<file path="config.mk">
export PLATFORM = asap7
export DESIGN_NAME = icache_fill_ctrl
export DESIGN_NICKNAME = d
export VERILOG_FILES = /design/src/rtl/icache_fill_ctrl.sv
export SDC_FILE = /design/constraint.sdc
export NUM_CORES = 1
export LEC_CHECK = 0
export ABC_AREA = 1
export BUFFER_PORTS_ARGS = -buffer_cell BUFx3_ASAP7_75t_R
export CORE_MARGIN = 0.5
export CORE_UTILIZATION = 61
export CORNER = TC
export DETAILED_ROUTE_END_ITERATION = 8
export MAX_ROUTING_LAYER = M5
export PLACE_DENSITY = 0.95
export SETUP_SLACK_MARGIN = 30.0
export SLEW_MARGIN = 15
export SYNTH_ARGS = -nofsm -noshare
export SYNTH_HDL_FRONTEND = slang
export SYNTH_SLANG_ARGS = --single-unit
</file>
<file path="constraint.sdc">
# times in ps, capacitances in fF
create_clock -name clk -period 490 [get_ports clk]
set_clock_uncertainty 5 [all_clocks]
set_input_delay 98 -clock clk [delete_from_list [all_inputs] [get_ports clk]]
set_output_delay 98 -clock clk [all_outputs]
set_load 5 [all_outputs]
</file>
<file path="src/rtl/icache_fill_ctrl.sv">
// rtl/icache_fill_ctrl.sv - instruction cache miss refill controller (request, beat collection, line write)
// Optional ICACHE_FILL_PERF_EN adds saturating miss and stall-cycle counters.
module icache_fill_ctrl #(
  parameter int ADDR_WIDTH  = 64,
  parameter int BLOCK_WIDTH = 512,
  parameter int MEM_DATA_W  = 32
) (
  input  logic                   clk,
  input  logic                   arst,
  input  logic                   i_fetch_req,
  input  logic [ADDR_WIDTH-1:0]  i_fetch_addr,
  input  logic                   i_hit,
  input  logic                   i_instr_addr_ma,
  output logic [ADDR_WIDTH-1:0]  o_cache_addr,
  output logic                   o_cache_we,
  output logic [BLOCK_WIDTH-1:0] o_cache_line,
  output logic                   o_stall,
  output logic                   o_mem_req_valid,
  input  logic                   i_mem_req_ready,
  output logic [ADDR_WIDTH-1:0]  o_mem_addr,
  input  logic                   i_mem_rvalid,
  input  logic [MEM_DATA_W-1:0]  i_mem_rdata
`ifdef ICACHE_FILL_PERF_EN
  ,
  output logic [31:0]            o_miss_count,
  output logic [31:0]            o_stall_cycles
`endif
);

  localparam int BEATS      = BLOCK_WIDTH / MEM_DATA_W;
  localparam int CNT_W      = (BEATS > 1) ? $clog2(BEATS) : 1;
  localparam int LINE_OFF_W = $clog2(BLOCK_WIDTH / 8);

  typedef enum logic [1:0] {IDLE, REQ, FILL, WRITE} state_t;

  state_t                                 state_q, state_d;
  logic [CNT_W-1:0]                       cnt_q;
  logic [ADDR_WIDTH-1:0]                  addr_q;
  logic [BEATS-1:0][MEM_DATA_W-1:0]       line_q;
  logic                                   miss;
  logic                                   beat;

  assign miss = i_fetch_req & ~i_hit & ~i_instr_addr_ma;
  assign beat = (state_q == FILL) & i_mem_rvalid;

  always_ff @(posedge clk or posedge arst) begin
    if (arst) begin
      state_q <= IDLE;
      cnt_q   <= '0;
      addr_q  <= '0;
    end else begin
      state_q <= state_d;
      if (state_q == IDLE && miss)
        addr_q <= {i_fetch_addr[ADDR_WIDTH-1:LINE_OFF_W], {LINE_OFF_W{1'b0}}};
      if (state_q == REQ && i_mem_req_ready)
        cnt_q <= '0;
      else if (beat)
        cnt_q <= cnt_q + 1'b1;
    end
  end

  // Line buffer carries no reset: a partial line is simply never written out.
  always_ff @(posedge clk) begin
    if (beat)
      line_q[cnt_q] <= i_mem_rdata;
  end

  always_comb begin
    state_d         = state_q;
    o_cache_addr    = i_fetch_addr;
    o_cache_we      = 1'b0;
    o_mem_req_valid = 1'b0;
    case (state_q)
      IDLE: begin
        if (miss)
          state_d = REQ;
      end
      REQ: begin
        o_mem_req_valid = 1'b1;
        if (i_mem_req_ready)
          state_d = FILL;
      end
      FILL: begin
        if (beat && cnt_q == CNT_W'(BEATS - 1))
          state_d = WRITE;
      end
      WRITE: begin
        o_cache_we   = 1'b1;
        o_cache_addr = addr_q;
        state_d      = IDLE;
      end
      default: state_d = IDLE;
    endcase
  end

  assign o_mem_addr   = addr_q;
  assign o_cache_line = line_q;
  assign o_stall      = (state_q != IDLE) | miss;

`ifdef ICACHE_FILL_PERF_EN
  always_ff @(posedge clk or posedge arst) begin
    if (arst) begin
      o_miss_count   <= '0;
      o_stall_cycles <= '0;
    end else begin
      if (state_q == IDLE && miss && o_miss_count != 32'hFFFF_FFFF)
        o_miss_count <= o_miss_count + 1'b1;
      if (o_stall && o_stall_cycles != 32'hFFFF_FFFF)
        o_stall_cycles <= o_stall_cycles + 1'b1;
    end
  end
`endif

endmodule

</file>
==> run_results.csv, run 1 <==
group,metric,value,unit
yosys,synth_most_common_cell,"INVx1",
place,port_buffers,739,
die,rows,100,
yosys,syn_avg_cell_area,0.132,sq um
yosys,synth-seq-cells,576,
sta,setup_viol,0,
clock_network,ctsHtreeMaxLevel,1,
grt,overflow,0,
sta,report.final.slew_viol_count,19,
grt,grt_pass1_wl,16900,um
sta,setup_tns,0,ps
routing,ant_nets,0,
sta,fmax,2250,MHz
routing,vias,32000,
routing,wl_m2,3440,um
yosys,synth_area,448,sq um
clock_network,clkTransAtPathRegs,20,ps
die,die_w,28.1,um
grt,grt_use_total,22.0,%
setup_path,crit_path_frequent_cell,"NOR2x2",
place,gp_congestion,0.675,
sta,worst_slew_pin_slew,329,ps
cells_and_area,nNetsFinal,4091,
routing,drt-pass1-iter-count,6,
yosys,synth-main-ff-cell,"DFFHQNx1",
sta,hold_slack,15.8,ps
yosys,synth.top_cell.area_share,33.3,%
die,core-area,729,sq um
setup_path,crit_slowest_cell,"DFFASRHQNx1",
pwr,irDropWorstVdd,0.00937,V
die,fp.dieH,28.1,um
clock_network,cts_hold_buf,0,
sta,period_minus_slack,444,ps
grt,grt_max_degree,120,
yosys,synth_top_area_cell,"DFFHQNx1",
yosys,synthTopCellsByCount,"INVx1 (645), NAND2x1 (513), OAI21x1 (513), DFFHQNx1 (512), NAND3x1 (483)",
clock_network,clock_path_buffers,3,
cells_and_area,syn2layout_area_growth,15.5,%
setup_path,startpoint_type,"flop",
clock_network,numCtsBuffers,30,
setup_path,required,387,ps
yosys,syn_inst,3395,
hold_path,hold_path_class,"in -> async",
routing,drc_errors,0,
routing,wl,11500,um
die,die_area,789,sq um
yosys,yosysWarnings,1,
setup_path,cp_max_fo,60,
pwr,p_leak,415,nW
yosys,netlist-cell-type-count,27,
sta,relSlewSlack,-2.93,%
grt,grt_pass1_vias,29100,
clock_network,cts_sinks,576,
sta,rsz0062_at_grt,"false",
routing,drtIter0Drc,675,
clock_network,root_buffer,"BUFx8",
place,dp_hpwl,8020,um
job,cap_violations,0,
routing,vias_per_cell,7.50,
outcome,violations,"slew limit",
cells_and_area,drive_gt1_share,22.8,%
setup_path,crit_type,"reg -> out",
routing,dr_wl_m3,5550,um
setup_path,crit_path_cell_trace,"NOR2x2 -> BUFx24 -> NOR2x2 -> AO21x1 -> BUFx3",
routing,wl_per_cell,2.70,um
yosys,ys_async_sr_fraction,11.1,%
place,place.detailed.instances,4201,
cells_and_area,diodes,0,
clock_network,clk_latency,106,ps
place,dpl_cell_area,501,sq um
yosys,yosys-top-cells-area,"DFFHQNx1 (33%), NAND3x1 (17%), OAI21x1 (13%), NAND2x1 (10%), INVx1 (6.3%)",
die,io_pins,746,
cells_and_area,post-route-cell-area,517,sq um
sta,finalHoldViolCount,0,
setup_path,max_stage_delay,73,ps
routing,wl_m4,2010,um
pwr,power_density,18000,mW/mm^2
die,initial_core_util,61.4,%
sta,finalCritPeriodShare,90.6,%
cells_and_area,fill_cells,3038,
clock_network,cts_tree,"built",
setup_path,endpoint_kind,"primary output",
yosys,ys_seq_area_share,38.8,%
cells_and_area,fin_cells,4262,
outcome,status,"finished, violations left",
setup_path,cp.arrival,341,ps
## sequential cells by signal (all words and copies together) (netlist names)
signal and count:
o_mem_addr 58, cnt_q 4, state_q 2, o_cache_line 512
## layer usage
| metal | global-route usage [%] | up-vias | part of all wire [%] |
|---|---|---|---|
| M7 | - | - | 0 |
| M6 | - | 0 | 0 |
| M5 | 3.90 | 0 | 4.4 |
| M4 | 6.13 | 539 | 17 |
| M3 | 34.3 | 2832 | 48 |
| M2 | 38.4 | 17100 | 30 |
| M1 | - | 11500 | - |
## path summary, 6_finish.rpt
path | cells past startpoint | startpoint | to | slack, ps
worst max-delay path | 5 | state_q[1]$_DFFE_PP0P_ | o_cache_addr[48] | 46
worst min-delay path | 2 | arst | o_mem_addr[36]$_DFFE_PP0P_ | 16
worst max register to register | 8 | state_q[1]$_DFFE_PP0P_ | o_cache_line[135]$_DFFE_PP_ | 91
worst min register to register | 1 | o_cache_line[500]$_DFFE_PP_ | o_cache_line[500]$_DFFE_PP_ | 46
max in group asynchronous | 3 | arst | o_mem_addr[57]$_DFFE_PP0P_ | 323
min in group clk | 4 | i_fetch_addr[49] | o_mem_addr[49]$_DFFE_PP0P_ | 26
## critical path, delay by kind of cell (launching register included)
| family | cells | cell delay [ps] |
|---|---|---|
| compound gates | 1 | 26 |
| simple gates | 2 | 46 |
| flops | 1 | 73 |
| buf+inv | 2 | 57 |
## power by group
part           total, mW  internal [mW]  switching, mW  leakage, nW
logic               5.43           1.67           3.76          265
clock network       1.07          0.549          0.518         20.9
registers           2.82           2.60          0.218          129
total               9.32           4.82           4.49          415
## final cells by class
cell class | count | area [sq um] | share of cell area [%]
Multi-Input combinational cell | 1842 | 215 | 41.5
Sequential cell | 576 | 174 | 33.6
Timing Repair Buffer | 820 | 75.4 | 14.6
Inverter | 648 | 28.6 | 5.54
Clock buffer | 41 | 12.2 | 2.36
Tap cell | 251 | 7.32 | 1.42
Tie cell | 70 | 3.06 | 0.592
Clock inverter | 14 | 2.23 | 0.431
## kinds of logic after synthesis
family | share of synthesized area [%]
AO/OA/AOI/OAI | 16.1
AND/OR/NAND/NOR | 31.6
flip-flops | 38.8
other | 0.0195
buffers and inverters | 13.5
## timing repair
action,CTS,global route
endpoints found under the hold margin,0,0
setup endpoints to repair,63,52
setup buffers,2,2
pin swaps,0,3
gates resized for setup,1,19
cloned,0,1
## cells in the final DEF, fill, tap and decap left out, drive strengths merged
master     synthesis  final
BUF              327    861
INV              648    658
NAND2            513    513
OAI21            513    513
DFFHQN           512    512
NAND3            485    485
NOR2             135    135
DFFASRHQN         64     64
TIEHI              1     64
AND3              61     61
AO21              61     61
AOI21             60     60
AND2              10     10
TIELO              1      6
CKINVDC            0      4
NOR3               2      2
OA21               1      1
OR3                1      1
## through the flow
stage | utilization [%] | total power [mW] | setup slack [ps]
final | 70.9 | 9.32 | 45.9
after global routing | 70.9 | 9.53 | 31.0
after CTS | 70.7 | 9.28 | 50.6
after detailed placement | 68.7 | 8.24 | 118
after global placement | 68.7 | 8.17 | 122
after floorplan | - | 6.94 | 120
Note: power is estimated with default switching activity, not from simulation.
==> run 2, diff against run 1 <==
--- a/config.mk
+++ b/config.mk
@@ -5,10 +5,9 @@
 export SDC_FILE = /design/constraint.sdc
 export NUM_CORES = 1
 export LEC_CHECK = 0
-export ABC_AREA = 1
 export BUFFER_PORTS_ARGS = -buffer_cell BUFx3_ASAP7_75t_R
 export CORE_MARGIN = 0.5
-export CORE_UTILIZATION = 61
+export CORE_UTILIZATION = 58
 export CORNER = TC
 export DETAILED_ROUTE_END_ITERATION = 8
 export MAX_ROUTING_LAYER = M5
==> run_results.csv, run 2 <==
group,metric,value,unit
outcome,status,"completed",
cells_and_area,nNetsFinal,3447,
hold_path,hold_path_class,"in -> reg",
cells_and_area,syn2layout_area_growth,21.1,%
setup_path,crit_buf_inv,2,
place,port_buffers,739,
setup_path,required,387,ps
sta,fmax,2210,MHz
sta,rsz0062_at_grt,"false",
clock_network,clkTransAtPathRegs,22,ps
pwr,power_density,13600,mW/mm^2
yosys,synth_most_common_cell,"INVx1",
die,core-area,580,sq um
sta,period_minus_slack,453,ps
setup_path,cp_max_fo,64,
yosys,synth-main-ff-cell,"DFFHQNx1",
setup_path,crit_family,"buffers and inverters",
routing,drc_errors,0,
place,gp_congestion,0.696,
cells_and_area,diodes,0,
place,place.detailed.instances,3490,
sta,finalCritPeriodShare,92.5,%
sta,setup_tns,0,ps
yosys,yosysWarnings,1,
yosys,ys_async_sr_fraction,11.1,%
die,fp.dieH,25.2,um
die,rows,89,
yosys,synth_area,340,sq um
grt,grt_use_total,20.7,%
sta,relSlewSlack,17.6,%
yosys,ys_seq_area_share,51.0,%
die,die_w,25.2,um
yosys,netlist-cell-type-count,26,
routing,wl,8730,um
cells_and_area,post-route-cell-area,412,sq um
pwr,irDropWorstVdd,0.00454,V
die,initial_core_util,58.7,%
setup_path,endpoint_kind,"primary output",
die,io_pins,746,
cells_and_area,fin_cells,3544,
setup_path,crit_slowest_cell,"DFFASRHQNx1",
clock_network,cts_tree,"built",
yosys,synth.top_cell.area_share,43.9,%
pwr,p_leak,436,nW
sta,report.final.slew_viol_count,0,
clock_network,clk_latency,101,ps
sta,setup_viol,0,
die,die_area,636,sq um
grt,overflow,0,
yosys,synthTopCellsByCount,"INVx1 (579), DFFHQNx1 (512), OA21x2 (506), NAND2x1 (448), AO21x1 (122)",
cells_and_area,drive_gt1_share,41.9,%
setup_path,max_stage_delay,64,ps
place,dp_hpwl,6260,um
yosys,syn_avg_cell_area,0.128,sq um
routing,drtIter0Drc,472,
yosys,syn_inst,2657,
yosys,synth-seq-cells,576,
clock_network,ctsHtreeMaxLevel,1,
setup_path,startpoint_type,"flop",
routing,ant_nets,0,
yosys,yosys-top-cells-area,"DFFHQNx1 (44%), OA21x2 (15%), NAND2x1 (12%), INVx1 (7.4%), DFFASRHQNx1 (7.1%)",
clock_network,numCtsBuffers,29,
cells_and_area,layout_common_cells,"BUFx3 (760), INVx1 (577), DFFHQNx1 (512), OA21x2 (506), NAND2x1 (448)",
setup_path,cp.arrival,350,ps
routing,vias,24900,
routing,wl_per_cell,2.46,um
setup_path,crit_type,"reg -> out",
sta,finalHoldViolCount,0,
routing,vias_per_cell,7.04,
grt,grt_pass1_wl,12800,um
clock_network,root_buffer,"BUFx8",
setup_path,crit_path_cell_trace,"OR2x2 -> BUFx4f -> AO21x1 -> BUFx3",
job,cap_violations,0,
clock_network,clock_path_buffers,3,
place,dpl_cell_area,399,sq um
grt,grt_pass1_vias,22600,
grt,grt_max_degree,90,
sta,worst_slew_pin_slew,264,ps
cells_and_area,largest_reg_flops,512,
cells_and_area,mostFrequentLayoutCell,"BUFx3",
routing,drt-pass1-iter-count,4,
yosys,synth_top_area_cell,"DFFHQNx1",
clock_network,cts_sinks,576,
## run 2: final timing paths
check,endpoint,slack (ps),start,depth (start not counted)
max,o_cache_addr[43],37,state_q[0]$_DFFE_PP0P_,4
min,o_mem_addr[43]$_DFFE_PP0P_,12,i_fetch_addr[43],2
max reg2reg,o_cache_line[238]$_DFFE_PP_,85,cnt_q[0]$_DFFE_PP0P_,5
min reg2reg,o_cache_line[507]$_DFFE_PP_,60,o_cache_line[507]$_DFFE_PP_,2
max in group asynchronous,o_mem_addr[31]$_DFFE_PP0P_,322,arst,3
min in group asynchronous,o_mem_addr[20]$_DFFE_PP0P_,27,arst,2
## run 2: layer usage
metal | global-route usage, % | routed length, um
M7 | - | 0
M4 | 6.76 | 1470
M3 | 31.8 | 4110
M5 | 3.85 | 375
M6 | - | 0
M2 | 35.6 | 2770
## run 2: report_power, final
group	switching [mW]	internal [mW]
Combinational	1.28	1.03
Sequential	0.271	2.04
Clock	0.503	0.474
Total	2.06	3.54
## run 2: area by class of cell
class,count,area [sq um]
well taps,178,5.19
clock buffers,40,10.6
multi-input cells,1311,123
flip-flops and latches,576,174
fillers,2346,168
repair buffers,776,69.0
tie cells,70,3.06
inverters,580,25.4
clock inverters,13,2.67
## run 2: cell families (layout without fill, tap and decap cells)
logic type,after synthesis,in the layout,synth area share [%]
other,2,70,0.0257
AOI/OAI and AO/OA,635,635,18.5
and+or+nand+nor,676,676,17.5
DFF,576,576,51.0
buffers and inverters,768,1409,12.9
## run 2: timing repair
| item | CTS | global route |
|---|---|---|
| setup buffers | 1 | 0 |
| cloned | 0 | 0 |
| hold endpoints to repair | 0 | 0 |
| hold buffers | 0 | 0 |
| gates resized for setup | 0 | 5 |
| setup endpoints to repair | 64 | 44 |
## run 2: worst register-to-register path, stage by stage (launching register included)
cell         delay, ps
DFFASRHQNx1        102
OR2x2               47
OR5x1               49
BUFx3               55
NAND2x1            100
OA21x2              28
## run 2: per-stage QoR
step                total power, mW  setup slack [ps]  util (%)  hold WS (ps)
global placement               4.62               115      68.7          60.4
CTS                            5.58              30.4      71.1          8.73
detailed placement             4.64               107      68.7          60.2
floorplan                      3.92               146         -          58.8
global route                   5.70              31.3      71.1          5.89
finish                         5.59              36.7      71.1          11.7
